===== config.mk =====
export PLATFORM = asap7
export DESIGN_NAME = byte_word_packer
export DESIGN_NICKNAME = d
export VERILOG_FILES = /design/src/rtl/conv_pkg.sv /design/src/rtl/packer_fifo.sv /design/src/rtl/byte_word_packer.sv
export SDC_FILE = /design/constraint.sdc
export NUM_CORES = 1
export LEC_CHECK = 0
export ABC_AREA = 1
export BUFFER_PORTS_ARGS = -buffer_cell BUFx2_ASAP7_75t_R
export CAP_MARGIN = 10
export CORE_MARGIN = 3
export CORE_UTILIZATION = 55
export CORNER = TC
export DETAILED_ROUTE_END_ITERATION = 16
export PLACE_DENSITY = 0.75
export SYNTH_ARGS = -nofsm -noshare
export SYNTH_HDL_FRONTEND = slang
export SYNTH_SLANG_ARGS = --single-unit

===== constraint.sdc =====
# times in ps, capacitances in fF
create_clock -name clk_out -period 841 [get_ports clk_out]
set_clock_uncertainty 10 [all_clocks]
set_input_delay 42.05 -clock clk_out [delete_from_list [all_inputs] [get_ports clk_out]]
set_output_delay 42.05 -clock clk_out [all_outputs]
set_load 2 [all_outputs]

===== src/rtl/conv_pkg.sv =====
// Shared types and constants for the byte-to-word packer.
// Lane parity helper is used only when BYTE_WORD_PACKER_PARITY_EN is defined.
package conv_pkg;

    typedef logic [7:0]  byte_t;
    typedef logic [63:0] word_t;

    localparam int BYTES_PER_WORD = 8;
    localparam int BCNT_W         = 3;

    // Bit i is the XOR of byte lane i, so lane plus bit carries even ones.
    function automatic logic [7:0] lane_parity(input word_t w);
        logic [7:0] p;
        p = '0;
        for (int i = 0; i < BYTES_PER_WORD; i++) begin
            p[i] = ^w[8*i +: 8];
        end
        return p;
    endfunction

endpackage


===== src/rtl/packer_fifo.sv =====
// Synchronous word FIFO with a registered head-of-queue output.
// Push into an empty FIFO is visible on dout one cycle later.
module packer_fifo
    import conv_pkg::*;
#(
    parameter int WIDTH = 64,
    parameter int DEPTH = 2
) (
    input  logic             clk,
    input  logic             rst,
    input  logic             push,
    input  logic [WIDTH-1:0] din,
    input  logic             pop,
    output logic             full,
    output logic             empty,
    output logic [WIDTH-1:0] dout
);

    localparam int AW = (DEPTH > 1) ? $clog2(DEPTH) : 1;
    localparam int CW = $clog2(DEPTH + 1);

    logic [WIDTH-1:0] r_mem [DEPTH];
    logic [AW-1:0]    r_rd;
    logic [AW-1:0]    r_wr;
    logic [CW-1:0]    r_cnt;
    logic             r_valid;
    logic [WIDTH-1:0] r_dout;

    logic             w_pop;
    logic             w_push;
    logic [AW-1:0]    w_rd_nxt;
    logic [CW-1:0]    w_cnt_pop;
    logic [CW-1:0]    w_cnt_nxt;

    assign full  = (r_cnt == CW'(DEPTH));
    assign empty = !r_valid;
    assign dout  = r_dout;

    // A pop frees a slot for a push in the same cycle, even when full.
    assign w_pop     = pop && r_valid;
    assign w_push    = push && (!full || w_pop);
    assign w_rd_nxt  = w_pop ? r_rd + AW'(1) : r_rd;
    assign w_cnt_pop = w_pop ? r_cnt - CW'(1) : r_cnt;
    assign w_cnt_nxt = w_push ? w_cnt_pop + CW'(1) : w_cnt_pop;

    always_ff @(posedge clk) begin
        if (w_push) begin
            r_mem[r_wr] <= din;
        end
    end

    always_ff @(posedge clk) begin
        if (rst) begin
            r_rd    <= '0;
            r_wr    <= '0;
            r_cnt   <= '0;
            r_valid <= 1'b0;
            r_dout  <= '0;
        end else begin
            if (w_push) begin
                r_wr <= r_wr + AW'(1);
            end
            r_rd    <= w_rd_nxt;
            r_cnt   <= w_cnt_nxt;
            r_valid <= (w_cnt_nxt != '0);
            // Head comes from the bypass only when nothing older remains.
            if (w_push && (w_cnt_pop == '0)) begin
                r_dout <= din;
            end else if (w_cnt_pop != '0) begin
                r_dout <= r_mem[w_rd_nxt];
            end
        end
    end

endmodule


===== src/rtl/byte_word_packer.sv =====
// Collects 8 bytes into a 64-bit word and queues it in packer_fifo.
// Optional lane parity output: define BYTE_WORD_PACKER_PARITY_EN.
module byte_word_packer
    import conv_pkg::*;
#(
    parameter int DEPTH     = 2,
    parameter bit MSB_FIRST = 1'b1
) (
    input  logic        clk_out,
    input  logic        rst,
    input  logic        valid_in,
    input  logic [7:0]  data_in,
    output logic        word_valid,
    input  logic        word_ready,
    output logic [63:0] word_data,
    output logic        overflow,
    output logic [2:0]  byte_cnt
`ifdef BYTE_WORD_PACKER_PARITY_EN
    ,
    output logic [7:0]  word_parity
`endif
);

    word_t             r_asm;
    logic [BCNT_W-1:0] r_cnt;
    logic              r_ovf;

    logic [BCNT_W-1:0] w_lane;
    word_t             w_word;
    logic              w_push;
    logic              w_pop;
    logic              w_full;
    logic              w_empty;

    assign w_lane = MSB_FIRST ? ~r_cnt : r_cnt;
    assign w_push = valid_in && (r_cnt == BCNT_W'(BYTES_PER_WORD - 1));
    assign w_pop  = !w_empty && word_ready;

    // Completed word includes the byte arriving this cycle.
    always_comb begin
        w_word = r_asm;
        w_word[{w_lane, 3'b000} +: 8] = data_in;
    end

    always_ff @(posedge clk_out) begin
        if (rst) begin
            r_asm <= '0;
            r_cnt <= '0;
            r_ovf <= 1'b0;
        end else begin
            if (valid_in) begin
                r_cnt <= r_cnt + BCNT_W'(1);
                r_asm <= w_push ? '0 : w_word;
            end
            if (w_push && w_full && !w_pop) begin
                r_ovf <= 1'b1;
            end
        end
    end

    assign word_valid = !w_empty;
    assign overflow   = r_ovf;
    assign byte_cnt   = r_cnt;

`ifdef BYTE_WORD_PACKER_PARITY_EN
    logic [71:0] w_fifo_out;

    packer_fifo #(
        .WIDTH (72),
        .DEPTH (DEPTH)
    ) u_fifo (
        .clk   (clk_out),
        .rst   (rst),
        .push  (w_push),
        .din   ({lane_parity(w_word), w_word}),
        .pop   (w_pop),
        .full  (w_full),
        .empty (w_empty),
        .dout  (w_fifo_out)
    );

    assign word_data   = w_fifo_out[63:0];
    assign word_parity = w_fifo_out[71:64];
`else
    packer_fifo #(
        .WIDTH (64),
        .DEPTH (DEPTH)
    ) u_fifo (
        .clk   (clk_out),
        .rst   (rst),
        .push  (w_push),
        .din   (w_word),
        .pop   (w_pop),
        .full  (w_full),
        .empty (w_empty),
        .dout  (word_data)
    );
`endif

endmodule


===== asap7_excerpts/config.mk =====
# Excerpt of asap7/config.mk
# The design's config.mk overrides what is set with ?=.
export DONT_USE_CELLS          = *x1p*_ASAP7* *xp*_ASAP7*
export DONT_USE_CELLS          += SDF* ICG*
export IO_PLACER_H             ?= M4
export IO_PLACER_V             ?= M5
export PLACE_DENSITY ?= 0.60
export MIN_ROUTING_LAYER       ?= M2
export MIN_CLK_ROUTING_LAYER   ?= M4
export MAX_ROUTING_LAYER       ?= M7

===== asap7_excerpts/tech.lef =====
# Excerpt of asap7/lef/asap7_tech_1x_201209.lef
LAYER M2
  TYPE ROUTING ;
  DIRECTION HORIZONTAL ;
  WIDTH 0.018 ;
  PITCH 0.045 0.036 ;
END M2
LAYER M3
  TYPE ROUTING ;
  DIRECTION VERTICAL ;
  PITCH 0.036 ;
  WIDTH 0.018 ;
END M3
LAYER M4
  TYPE ROUTING ;
  DIRECTION HORIZONTAL ;
  PITCH 0.048 ;
  WIDTH 0.024 ;
END M4
LAYER M5
  TYPE ROUTING ;
  DIRECTION VERTICAL ;
  PITCH 0.048 ;
  WIDTH 0.024 ;
END M5
LAYER M6
  TYPE ROUTING ;
  DIRECTION HORIZONTAL ;
  PITCH 0.064 ;
  WIDTH 0.032 ;
END M6
LAYER M7
  TYPE ROUTING ;
  DIRECTION VERTICAL ;
  PITCH 0.064 ;
  WIDTH 0.032 ;
  TYPE ROUTING ;
  DIRECTION VERTICAL ;
END M7
# Excerpt of asap7/lef/asap7sc7p5t_28_R_1x_220121a.lef
SITE asap7sc7p5t
  CLASS CORE ;
  SIZE 0.054 BY 0.270 ;
END asap7sc7p5t

===== asap7_excerpts/setRC.tcl =====
# Excerpt of asap7/setRC.tcl
# Resistance in kohm and capacitance in fF, per um of wire. Final timing uses extracted values instead.
set_layer_rc -layer M2 -resistance 4.62311E-02 -capacitance 1.84542E-01
set_layer_rc -layer M3 -resistance 3.63251E-02 -capacitance 1.53955E-01
set_layer_rc -layer M4 -resistance 2.03083E-02 -capacitance 1.89434E-01
set_layer_rc -layer M5 -resistance 1.93005E-02 -capacitance 1.71593E-01
set_layer_rc -layer M6 -resistance 1.18619E-02 -capacitance 1.76146E-01
set_layer_rc -layer M7 -resistance 1.25311E-02 -capacitance 1.47030E-01
set_wire_rc -signal -resistance 3.23151E-02 -capacitance 1.73323E-01
set_wire_rc -clock -resistance 5.13971E-02 -capacitance 1.44549E-01

===== asap7_excerpts/cells.lib =====
/* Parts of the Liberty data used for synthesis and timing (excerpt, values as in the source). It
   holds, for a selection of cell families, the type with the most instances after synthesis (run
   1). It also covers part of the worst setup path after synthesis (run 1). Delay tables are given
   for some arcs of that path. Where several tables fit an arc's edges, the slowest sets its delay;
   tables that set no delay on this path are left out. The other tables are samples, cut to their
   first index points. All files have the units and conditions of the first. Other cells, attributes
   and tables are omitted. */
/* asap7/lib/NLDM/asap7sc7p5t_INVBUF_RVT_TT_nldm_220122.lib.gz */
library (asap7sc7p5t_INVBUF_RVT_TT_nldm_211120) {
  delay_model : table_lookup;
  capacitive_load_unit (1,ff);
  leakage_power_unit : "1pW";
  time_unit : "1ps";
  voltage_unit : "1V";
  input_threshold_pct_fall : 50;
  input_threshold_pct_rise : 50;
  nom_temperature : 25;
  nom_voltage : 0.7;
  output_threshold_pct_fall : 50;
  output_threshold_pct_rise : 50;
  slew_lower_threshold_pct_fall : 10;
  slew_lower_threshold_pct_rise : 10;
  slew_upper_threshold_pct_fall : 90;
  slew_upper_threshold_pct_rise : 90;
  operating_conditions (PVT_0P7V_25C) {
    process : 1;
    temperature : 25;
    voltage : 0.7;
  }
  cell (INVx1_ASAP7_75t_R) {
    area : 0.04374;
    leakage_power () {
      value : 51.1588;
    }
    pin (Y) {
      direction : output;
      function : "!A";
      max_capacitance : 46.08;
    }
    pin (A) {
      direction : input;
      capacitance : 0.619928;
    }
  }
}
/* asap7/lib/NLDM/asap7sc7p5t_OA_RVT_TT_nldm_211120.lib.gz */
library (asap7sc7p5t_OA_RVT_TT_nldm_211120) {
  lu_table_template (delay_template_7x7_x1) {
    variable_1 : input_net_transition;
    variable_2 : total_output_net_capacitance;
  }
  power_lut_template (power_template_7x7_x1) {
    variable_1 : input_transition_time;
    variable_2 : total_output_net_capacitance;
  }
  cell (OAI21x1_ASAP7_75t_R) {
    area : 0.11664;
    leakage_power () {
      value : 140.085;
    }
    pin (Y) {
      direction : output;
      function : "(!A1 * !A2) + (!B)";
      max_capacitance : 46.08;
      timing () {
        related_pin : "B";
        timing_sense : negative_unate;
        timing_type : combinational;
        when : "(!A1 * A2)";
        cell_rise (delay_template_7x7_x1) {
          index_1 ("5, 10, 20, 40, 80, 160, 320");
          index_2 ("0.72, 1.44, 2.88, 5.76, 11.52, 23.04, 46.08");
          values ( \
            "5.88369, 7.38164, 10.3578, 16.1743, 27.6714, 50.6539, 96.2304", \
            "7.60253, 9.22537, 12.1412, 17.976, 29.5605, 52.441, 97.9558", \
            "10.0604, 12.2765, 15.8883, 21.7398, 33.3176, 56.1454, 101.611", \
            "13.3827, 16.5399, 21.5145, 29.0774, 40.9278, 63.4128, 109.339", \
            "17.9001, 22.2885, 29.1687, 39.7426, 55.1024, 79.0053, 123.973", \
            "23.9921, 30.0369, 39.4875, 54.3169, 75.889, 107.361, 154.853", \
            "32.6278, 40.5544, 53.4187, 73.6242, 103.975, 147.918, 211.22" \
          );
        }
      }
      internal_power () {
        related_pin : "B";
        when : "(!A1 * A2)";
        rise_power (power_template_7x7_x1) {
          index_1 ("5, 10");
          index_2 ("0.72, 1.44");
          values ( \
            "0.340016, 0.343668", \
            "0.330112, 0.336726" \
          );
        }
      }
    }
    pin (A1) {
      direction : input;
      capacitance : 1.1124;
    }
    pin (A2) {
      direction : input;
      capacitance : 0.952497;
    }
    pin (B) {
      direction : input;
      capacitance : 1.25069;
    }
  }
}
/* asap7/lib/NLDM/asap7sc7p5t_SEQ_RVT_TT_nldm_220123.lib */
library (asap7sc7p5t_SEQ_RVT_TT_nldm_220123) {
  lu_table_template (delay_template_7x7) {
    variable_1 : input_net_transition;
    variable_2 : total_output_net_capacitance;
  }
  cell (DFFHQNx1_ASAP7_75t_R) {
    area : 0.2916;
    pin (QN) {
      direction : output;
      function : "IQN";
      max_capacitance : 46.08;
      timing () {
        related_pin : "CLK";
        timing_sense : non_unate;
        timing_type : rising_edge;
        cell_rise (delay_template_7x7) {
          index_1 ("5, 10, 20, 40, 80, 160, 320");
          index_2 ("0.72, 1.44, 2.88, 5.76, 11.52, 23.04, 46.08");
          values ( \
            "46.8856, 51.7585, 59.6949, 73.0025, 96.6372, 142.289, 233.065", \
            "48.6113, 53.4897, 61.4278, 74.7336, 98.3684, 144.016, 234.801", \
            "51.8696, 56.7494, 64.6866, 77.9935, 101.628, 147.28, 238.056", \
            "57.2704, 62.1524, 70.0953, 83.3979, 107.046, 152.682, 243.462", \
            "64.7174, 69.5804, 77.5282, 90.8352, 114.478, 160.117, 250.894", \
            "74.8327, 79.7006, 87.6505, 100.964, 124.6, 170.263, 261.046", \
            "88.0252, 92.9301, 100.866, 114.184, 137.832, 183.475, 274.383" \
          );
        }
      }
    }
    pin (CLK) {
      direction : input;
      capacitance : 0.474736;
    }
    pin (D) {
      direction : input;
      capacitance : 0.558822;
    }
    ff (IQN,IQNN) {
      clocked_on : "CLK";
      next_state : "!D";
    }
  }
}
/* asap7/lib/NLDM/asap7sc7p5t_SIMPLE_RVT_TT_nldm_211120.lib.gz */
library (asap7sc7p5t_SIMPLE_RVT_TT_nldm_211120) {
  lu_table_template (delay_template_7x7_x1) {
    variable_1 : input_net_transition;
    variable_2 : total_output_net_capacitance;
  }
  cell (NAND2x1_ASAP7_75t_R) {
    area : 0.08748;
    leakage_power () {
      value : 91.2355;
    }
    pin (Y) {
      direction : output;
      function : "(!A) + (!B)";
      max_capacitance : 46.08;
    }
    pin (A) {
      direction : input;
      capacitance : 0.990183;
    }
    pin (B) {
      direction : input;
      capacitance : 0.990331;
    }
  }
  cell (NOR2x2_ASAP7_75t_R) {
    area : 0.1458;
    pin (Y) {
      direction : output;
      function : "(!A * !B)";
      max_capacitance : 92.16;
      timing () {
        related_pin : "A";
        timing_sense : negative_unate;
        timing_type : combinational;
        cell_fall (delay_template_7x7_x1) {
          index_1 ("5, 10, 20, 40, 80, 160, 320");
          index_2 ("1.44, 2.88, 5.76, 11.52, 23.04, 46.08, 92.16");
          values ( \
            "8.76278, 11.2455, 16.0231, 25.4734, 44.2764, 81.7924, 156.787", \
            "10.4477, 12.9059, 17.7242, 27.2258, 45.9804, 83.4659, 158.431", \
            "13.5865, 16.426, 21.2654, 30.7164, 49.3939, 86.9304, 161.945", \
            "18.053, 21.9103, 27.9938, 37.7915, 56.8479, 94.0475, 168.771", \
            "24.284, 29.2631, 37.7358, 50.7992, 71.1425, 108.77, 183.167", \
            "32.8852, 39.7277, 51.1371, 69.0059, 96.1744, 137.75, 212.391", \
            "44.9719, 53.9471, 69.1675, 93.7369, 130.099, 186.405, 269.296" \
          );
        }
      }
    }
    pin (A) {
      direction : input;
      capacitance : 1.93079;
    }
    pin (B) {
      direction : input;
      capacitance : 2.05083;
    }
  }
}

=== Cells and area after synthesis (run 1), for the excerpt's cell types ===
{| class="wikitable"
|+ Instances and area
! cell !! number !! area (um^2)
|-
| OAI21x1 || 317 || 36.975
|-
| NAND2x1 || 283 || 24.757
|-
| INVx1 || 273 || 11.941
|-
| DFFHQNx1 || 265 || 77.274
|-
| NOR2x2 || 3 || 0.437
|-
| types not in the excerpt (18) || 584 || 58.203
|-
| all cells || 1,725 || 209.588
|}

=== Worst setup path after synthesis (run 1), arc by arc ===
No wires, ideal clock.

* Path kind: register to register
* Launch clock arrival: 0.0 ps

{| class="wikitable"
|+ Arcs
! cell !! timing arc !! edge in and out !! slew at the input (ps) !! load capacitance (fF) !! cell delay (ps)
|-
| DFFHQNx1 || CLK -> QN || rise -> rise || 0.0 || 0.63 || 44.5
|-
| BUFx3 || A -> Y || rise -> rise || 17.0 || 7.43 || 28.3
|-
| NOR2x2 || A -> Y || rise -> fall || 25.8 || 4.11 || 20.3
|-
| NAND2x2 || B -> Y || fall -> rise || 22.5 || 3.73 || 19.4
|-
| NOR2x2 || B -> Y || rise -> fall || 25.4 || 6.79 || 23.5
|-
| INVx2 || A -> Y || fall -> rise || 31.2 || 3.64 || 19.6
|-
| NOR2x2 || B -> Y || rise -> fall || 23.2 || 4.68 || 19.0
|-
| NAND2x1 || B -> Y || fall -> rise || 25.2 || 2.23 || 21.7
|-
| BUFx3 || A -> Y || rise -> rise || 32.8 || 6.63 || 31.6
|-
| BUFx3 || A -> Y || rise -> rise || 23.9 || 9.89 || 33.6
|-
| NAND2x1 || B -> Y || rise -> fall || 33.0 || 1.25 || 14.6
|-
| OAI21x1 || B -> Y || fall -> rise || 17.0 || 0.56 || 8.9
|}

* Arrival: 285.0 ps
* Required time: 809.4 ps
* Path slack: 524.3 ps

==> flow_summary.ini, run 1 <==
[timing]
tightest_slew_ps = 226
period_needed_ps = 642
setup_ws_ps = 199
relSlewSlack = 0.293
setup_tns_ps = 0
hold_violations = 0
hold_slack_ps = 4.76
setup_viol = 0
slew_viol_final = 0
rsz0062_at_grt = no
fmax_ghz = 1.56
finalCritPeriodShare = 0.763

[logic_synthesis]
yosysSeqAreaShare = 0.369
yosysTopAreaCellShare = 0.369
synthesis.area_um2 = 210
synthCells = 1725
synthesis.nets = 1737
synthTopCellsByArea = DFFHQNx1 (37%), OAI21x1 (18%), NAND2x1 (12%)
synth.ff_latch_count = 265
synth_cell_types = 23
synth_most_common_cell = OAI21x1
syn_area_per_cell_um2 = 0.122
synthFlopType = DFFHQNx1
synth_warnings = 1
synthArstFlopShare = 0
yosys.area.top_type = DFFHQNx1
yosys-top-cells-count = OAI21x1 (317), NAND2x1 (283), INVx1 (273)

[placed_design]
pre_cts_slack_ps = 215
place_inst = 1856
placed_area_um2 = 213
dp_hpwl_um = 3010
finalWeightedCongestion = 0.569
io_buffers = 80

[cts]
ctsHtreeMaxLevel = 1
hold_buffers = 20
cts_setup_buffers = 0
tritoncts = built
clockRootBuffer = BUFx4
cts.reportedPaths.clkPinSlew_ps = 16
clock_sinks = 265
ctsLongestPathBuffers = 3
insertion_delay_ps = 106
cts_made_buffers = 31
ctsResizeCount = 0

[power]
power_frac_clock = 0.272
p_total_mw = 1.05
vdd_drop_max_mv = 1.87
power.density_nw_per_um2 = 4730
leakagePower_nw = 206
seqPwrFrac = 0.424
netSwitchingFraction = 0.336
pwr-share-comb = 0.304
p_switching_mw = 0.352
internal_power_mw = 0.697

[worst_setup_path]
path_class = reg -> reg
end_kind = register
startpoint_type = register
cp.required_ps = 922
critPathMaxFanout = 34
crit_arrival_ps = 723

[drt]
drc = 0
vias_per_cell = 7.26
wl_per_cell_um = 2.30
drt_iter0_drc = 275
drtAntennaViolNets = 0
first_pass_iters = 3
routed_wl_um = 4430
routed-via-count = 14000

[global_route]
grt_max_degree = 71
grt_pass1_vias = 12600
globalRouteOverflowTotal = 0
grt_usage = 0.0808
grt_pass1_wl_um = 6850

[layout]
num_antenna_cells = 0
final_cells = 1928
drive_gt1_frac = 0.130
fin_util = 0.594
final_nets = 1779
design_area_um2 = 222
area_delta_synth_final_pct = 5.88

[floorplanning]
ioPinCount = 81
die_area_um2 = 651
rows = 71
core_area_um2 = 374
start_util = 0.561
die_h_um = 25.5
die_w_um = 25.5

[worst_hold_path]
min_path_type = in -> reg

[run]
cap_violations = 0

[run_status]
status = finished, final reports clean
==> worst max-delay path, stage by stage (launching register included) <==
cell and delay [ps]:
DFFHQNx1 127, INVx2 78, NAND2x2 69, NOR2x2 39
INVx2 41, NOR2x2 66, NAND2x1 92, BUFx3 60
NAND2x1 19, OAI21x1 10
==> worst paths after layout <==
check	start	endpoint	slack, ps	cells past startpoint
min reg2reg	r_asm[4]	r_asm[4]	53	2
min	data_in[6]	r_asm[14]	5	6
max reg2reg	byte_cnt[2]	u_fifo.r_mem[0][16]	199	9
max	byte_cnt[2]	u_fifo.r_mem[0][16]	199	9
==> metal layers <==
metal / global-route usage / routed length [µm] / vias up
M1: - / - / 5494
M2: 0.195 / 1750 / 7675
M3: 0.160 / 2090 / 730
M4: 0.0234 / 500 / 96
M5: 0.0124 / 96 / 0
M6: 0 / 0 / 0
M7: 0 / 0 / -
==> sequential cells by signal, summed over array words and instances, names as in the netlist <==
register / count
u_fifo.r_rd: 1
r_asm: 64
u_fifo.r_cnt: 2
u_fifo.r_valid: 1
u_fifo.r_mem: 128
u_fifo.r_wr: 1
u_fifo.dout: 64
overflow: 1
byte_cnt: 3
==> cell usage in the layout (no fill, tap or decap), drive strengths merged <==
master  instances
DFFHQN        265
BUF           180
OAI21         317
XOR2            2
INV           277
OR3             9
NAND3          17
AO22            3
NAND2         286
NOR3           20
AND3           17
AND2           12
AOI21         174
AO21           51
OR2            25
NOR2          130
AOI221          1
==> power by group through the flow <==
| stage | Combinational [mW] | Clock [mW] | Sequential (mW) |
|---|---|---|---|
| final | 0.319 | 0.285 | 0.445 |
| after global routing | 0.340 | 0.299 | 0.445 |
| after CTS | 0.324 | 0.286 | 0.445 |
| after detailed placement | 0.321 | 0 | 0.458 |
| after global placement | 0.320 | 0 | 0.457 |
| after floorplan | 0.260 | 0 | 0.455 |
==> cell type report <==
type	count	area [µm²]
Timing Repair Buffer	129	10.3
Tap cell	142	4.14
Multi-Input combinational cell	1064	111
Sequential cell	265	77.3
Fill cell	2002	152
Clock buffer	51	7.10
Inverter	276	12.2
Clock inverter	1	0.0729
==> cells by family after synthesis <==
group / Yosys count / share of synthesized area
compound gates: 546 / 0.297
xor+xnor: 2 / 0.00153
buf+inv: 396 / 0.102
flops: 265 / 0.369
simple gates: 516 / 0.230
Power figures use the tool's default switching activity.
==> run 2, diff against run 1 <==
Settings changed: PLACE_DENSITY 0.75 to 0.78.
Clock period 841 ps to 580 ps, I/O delays scaled along.
==> run 2 against run 1 <==
  * Setup slack got worse by 170 ps
  * Largest power group unchanged
  * Critical endpoint is now u_fifo.r_mem[1][31]
  * First-iteration DRC count decreased by 42%
  * Final cell count increased by 0.57%
==> flow_summary.ini, run 2 (same netlist as run 1, synthesis figures left out) <==
[run_status]
status = finished, final reports clean

[layout]
multi_input_area_um2 = 111
layout_commonest_cell = OAI21x1
top_register = u_fifo.r_mem
layout_common_cells = OAI21x1 (317), NAND2x1 (283), INVx1 (270)
num_antenna_cells = 0
design_area_um2 = 223
drive_gt1_frac = 0.135
final_nets = 1787
area_delta_synth_final_pct = 6.36
final_cells = 1939
largest_register_ffs = 128
regArea_um2 = 77.3
fillers = 1994

[drt]
routed-via-count = 14100
wl_m3_um = 2140
drc = 0
routed-wl-m4_um = 543
first_pass_iters = 4
wl_m2_um = 1650
routed_wl_um = 4450
top_layer_used = M5
drtAntennaViolNets = 0
drt_iter0_drc = 160
vias_per_cell = 7.26
wl_per_cell_um = 2.30

[placed_design]
placed_area_um2 = 213
io_buffers = 80
place_inst = 1857
finalWeightedCongestion = 0.565
dp_hpwl_um = 3000

[power]
seqPwrFrac = 0.418
internal_power_mw = 1.03
p_switching_mw = 0.515
vdd_drop_max_mv = 2.30
power_frac_clock = 0.282
leakagePower_nw = 207
pwr-share-comb = 0.300
power.density_nw_per_um2 = 6930
netSwitchingFraction = 0.333

[cts]
cts_made_buffers = 34
ctsHtreeMaxLevel = 2
ctsResizeCount = 0
clock_sinks = 265
insertion_delay_ps = 94
cts.reportedPaths.clkPinSlew_ps = 15
ctsLongestPathBuffers = 3
tritoncts = built
clockRootBuffer = BUFx4

[floorplanning]
rows = 71
die_h_um = 25.5
die_area_um2 = 651
start_util = 0.561
core_area_um2 = 374
ioPinCount = 81
die_w_um = 25.5

[global_route]
grt_max_degree = 81
grt_pass1_vias = 12900
globalRouteOverflowTotal = 0
grt_pass1_wl_um = 6870
grt_usage = 0.0816

[worst_setup_path]
crit_path_cell_trace = NOR2x2, NAND2x2, NOR2x2, INVx2, NOR2x2, NAND2x1, BUFx6f, NAND2x1, OAI21x1
startpoint = byte_cnt[0]
worst_path_max_delay_cell = DFFHQNx1
r2r_cells = 9
crit_arrival_ps = 608
critPathMaxFanout = 80
end_kind = register
path_class = reg -> reg
startpoint_type = register
r2r_start = byte_cnt[0]
cp.required_ps = 640
crit_top_cell = NOR2x2
critPathMaxStageDelay_ps = 87

[timing]
tightest_slew_ps = 317
hold_violations = 0
setup_viol = 0
slew_viol_final = 0
finalCritPeriodShare = 0.945
setup_tns_ps = 0
relSlewSlack = 0.00792
fmax_ghz = 1.82
period_needed_ps = 548
rsz0062_at_grt = no

[worst_hold_path]
whs_path_depth = 6
worstHoldStart = data_in[2]
min_path_type = in -> reg

[run]
cap_violations = 0
run 2: cell types whose count changed in the layout (fill, tap and decap cells not counted), sizes merged:
cell,previous run,this run
BUF,180,191
run 2: area by class of cell:
type / count / area share
Clock buffer: 57 / 0.0350
Clock inverter: 1 / 0.000327
Inverter: 276 / 0.0547
Multi-Input combinational cell: 1064 / 0.497
Sequential cell: 265 / 0.347
Tap cell: 142 / 0.0186
Timing Repair Buffer: 134 / 0.0476
run 2: worst max-delay path, delay by kind of cell (launching register included):
family	cells	cell delay [ps]
DFF	1	87
buffers and inverters	2	85
and+or+nand+nor	6	224
AOI/OAI and AO/OA	1	15
run 2: routing by layer:
layer / GRT usage / vias up
M6: 0 / 0
M4: 0.0242 / 110
M5: 0.0157 / 0
M7: 0 / -
M2: 0.188 / 7661
M3: 0.167 / 786
M1: - / 5513
run 2: final timing paths:
kind	end	slack, ps
worst max register to register	u_fifo.r_mem[1][31]	32
worst max-delay path	u_fifo.r_mem[1][31]	32
worst min register to register	r_asm[3]	52
worst min-delay path	r_asm[18]	5
run 2: repair_timing:
action                     in CTS  in global routing
hold endpoints to repair      103                  0
setup endpoints to repair       0                 14
setup buffers                   0                  2
hold buffers                   22                  0
run 2: through the flow:
| stage | hold WS (ps) | util | total power, mW | worst slack (ps) |
|---|---|---|---|---|
| detailed placement | 52.1 | 0.571 | 1.13 | 53.6 |
| global placement | 51.9 | 0.571 | 1.12 | 62.7 |
| finish | 4.59 | 0.597 | 1.55 | 31.7 |
| global route | 3.54 | 0.597 | 1.60 | 32.8 |
| CTS | 2.71 | 0.596 | 1.55 | 40.9 |
| floorplan | 35.0 | - | 1.04 | 263 |
run 2: power by group through the flow:
stage	combinational [mW]	sequential, mW	clock [mW]
3_5_place_dp	0.465	0.664	0
3_3_place_gp	0.462	0.663	0
6_report	0.464	0.646	0.436
4_1_cts	0.470	0.646	0.438
5_1_grt	0.493	0.647	0.457
2_1_floorplan	0.377	0.659	0
==> run 3, diff against run 2 <==
Settings changed: ABC_AREA 1 to unset, BUFFER_PORTS_ARGS -buffer_cell BUFx2_ASAP7_75t_R to unset, CTS_BUF_LIST set to BUFx8_ASAP7_75t_R, DONT_BUFFER_PORTS set to 1, PLACE_DENSITY 0.78 to 0.76.
==> run 3 against run 2 <==
  * Final area fell by 16%
  * First-iteration DRC count rose by 110%
  * Synthesized cell count fell by 22%
  * Critical endpoint is now u_fifo.dout[56]
  * Critical path type unchanged
  * The flow now finishes with violations (hold timing)
  * Largest power group unchanged
==> flow_summary.ini, run 3 <==
[run_status]
status = finished with violations
violations = hold timing

[logic_synthesis]
synthArstFlopShare = 0
yosys.area.top_type = DFFHQNx1
synthesis.nets = 1366
synth_most_common_cell = DFFHQNx1
syn_area_per_cell_um2 = 0.134
synth-xor-area-share = 0.00355
yosys-top-cells-count = DFFHQNx1 (265), AND2x2 (199), AO21x1 (148)
synthCells = 1354
yosysSeqAreaShare = 0.427
synth_cell_types = 24
yosysTopAreaCellShare = 0.427
synth_comb_area_leader = compound AO/OA/AOI/OAI gates
synth_compound_area_frac = 0.293
synthAdderAreaFrac = 0
synthTopCellsByArea = DFFHQNx1 (43%), AND2x2 (9.6%), AO21x1 (7.2%)
synth.ff_latch_count = 265
yosys.area_share.simple = 0.203
synthesis.area_um2 = 181
synthFlopType = DFFHQNx1
synth_warnings = 1

[floorplanning]
core_area_um2 = 322
die_h_um = 24.1
start_util = 0.561
ioPinCount = 81
die_area_um2 = 582
rows = 66
die_w_um = 24.1

[worst_setup_path]
r2r_start = byte_cnt[2]
crit_buf_inv = 1
regToRegSetupSlack_ps = 138
critPathMaxStageDelay_ps = 107
startpoint_type = register
crit_path_end = u_fifo.dout[56]
critPathMaxFanout = 24
cp_top_family = simple AND/OR/NAND/NOR gates
cp.required_ps = 628
crit_path_cell_trace = NOR2x1, AND3x1, BUFx3, AND2x2, AO21x1, OAI22x1
r2r_cells = 6
end_kind = register
crit_cells = 6
path_class = reg -> reg
worst_path_max_delay_cell = DFFHQNx1
crit_arrival_ps = 490
r2r-end = u_fifo.dout[56]
startpoint = byte_cnt[2]

[placed_design]
place_inst = 1396
dp_hpwl_um = 2430
io_buffers = 0
finalWeightedCongestion = 0.536
pre_cts_slack_ps = 152

[timing]
finalCritPeriodShare = 0.762
relSlewSlack = 0.354
hold_violations = 1
fmax_ghz = 2.26
setup_tns_ps = 0
period_needed_ps = 442
hold_slack_ps = -0.305
setup_viol = 0
slew_viol_final = 0
setup_ws_ps = 138
tightest_slew_ps = 207
rsz0062_at_grt = no

[drt]
drt_iter0_drc = 330
first_pass_iters = 4
routed_wl_um = 4040
routed-via-count = 12100
drc = 0
vias_per_cell = 8.19
wl_per_cell_um = 2.73
drtAntennaViolNets = 0

[layout]
fin_util = 0.582
largest_register_ffs = 128
drive_gt1_frac = 0.299
layout_common_cells = DFFHQNx1 (265), AND2x2 (199), AO21x1 (147)
final_nets = 1342
layout_commonest_cell = DFFHQNx1
top_register = u_fifo.r_mem
final_cells = 1481
num_antenna_cells = 0
fillers = 1619
area_delta_synth_final_pct = 3.81

[run]
cap_violations = 0

[cts]
hold_buffers = 30
insertion_delay_ps = 80
tritoncts = built
clock_sinks = 265
cts_made_buffers = 34
cts_setup_buffers = 0
clockRootBuffer = BUFx8
ctsHtreeMaxLevel = 2
ctsLongestPathBuffers = 3
cts.reportedPaths.clkPinSlew_ps = 15

[power]
p_total_mw = 1.08
power_frac_clock = 0.398
leakagePower_nw = 189
p_switching_mw = 0.253
seqPwrFrac = 0.525
power.density_nw_per_um2 = 5730
netSwitchingFraction = 0.235
vdd_drop_max_mv = 1.70
internal_power_mw = 0.822
pwr-share-comb = 0.077

[global_route]
globalRouteOverflowTotal = 0
grt_pass1_vias = 11100
grt_usage = 0.0811
grt_max_degree = 96
grt_pass1_wl_um = 6160

[worst_hold_path]
min_path_type = in -> reg
[run 3: worst min path at each step]
stage,from,end,slack [ps],cells after the start
CTS,word_ready,u_fifo.r_cnt[1],0.5,4
global route,word_ready,u_fifo.r_cnt[1],0.2,4
finish,valid_in,r_asm[11],-0.3,3
global placement,rst,u_fifo.dout[38],19,1
detailed placement,rst,u_fifo.dout[38],20,1
floorplan,rst,u_fifo.dout[17],42,2
[run 3: layer usage]
metal,global-route usage,routed length [µm],vias to the layer above
M7,0,0,-
M6,0,0,0
M5,0.0155,107,0
M4,0.0260,511,95
M3,0.161,1920,755
M2,0.191,1500,6697
M1,-,-,4583
[run 3: area by class of cell]
cell class | instances | area (µm²) | share of cell area
repair buffers | 54 | 4.56 | 0.0243
well taps | 132 | 3.85 | 0.0205
multi-input cells | 884 | 90.3 | 0.481
clock inverters | 16 | 0.831 | 0.00443
inverters | 91 | 4.02 | 0.0214
clock buffers | 39 | 6.82 | 0.0364
flip-flops and latches | 265 | 77.3 | 0.412
[run 3: per-stage QoR]
| step | hold slack (ps) | cell area, µm² |
|---|---|---|
| 2_1_floorplan | 42.5 | 181 |
| 3_3_place_gp | 19.4 | 178 |
| 3_5_place_dp | 19.5 | 178 |
| 4_1_cts | 0.518 | 188 |
| 5_1_grt | 0.188 | 188 |
| 6_report | -0.305 | 188 |
[run 3: kinds of logic (layout without fill, tap and decap cells)]
family / after synthesis / after routing
AO/OA/AOI/OAI: 466 / 466
XOR/XNOR: 4 / 4
buffers and inverters: 205 / 200
flip-flops: 265 / 265
AND/OR/NAND/NOR: 414 / 414
[run 3: worst reg2reg max path: cells and delay by family, from the launching register on]
family | cells | stage delay (ps)
AND/OR/NAND/NOR | 3 | 203
AO/OA/AOI/OAI | 2 | 39
buffers and inverters | 1 | 62
flip-flops | 1 | 107
[run 3: power by group through the flow]
stage | sequential [mW] | clock, mW | combinational (mW)
after floorplan | 0.579 | 0 | 0.0737
after global placement | 0.581 | 0 | 0.0739
after detailed placement | 0.582 | 0 | 0.0745
after CTS | 0.565 | 0.428 | 0.0826
after global routing | 0.565 | 0.447 | 0.0862
final | 0.565 | 0.428 | 0.0826
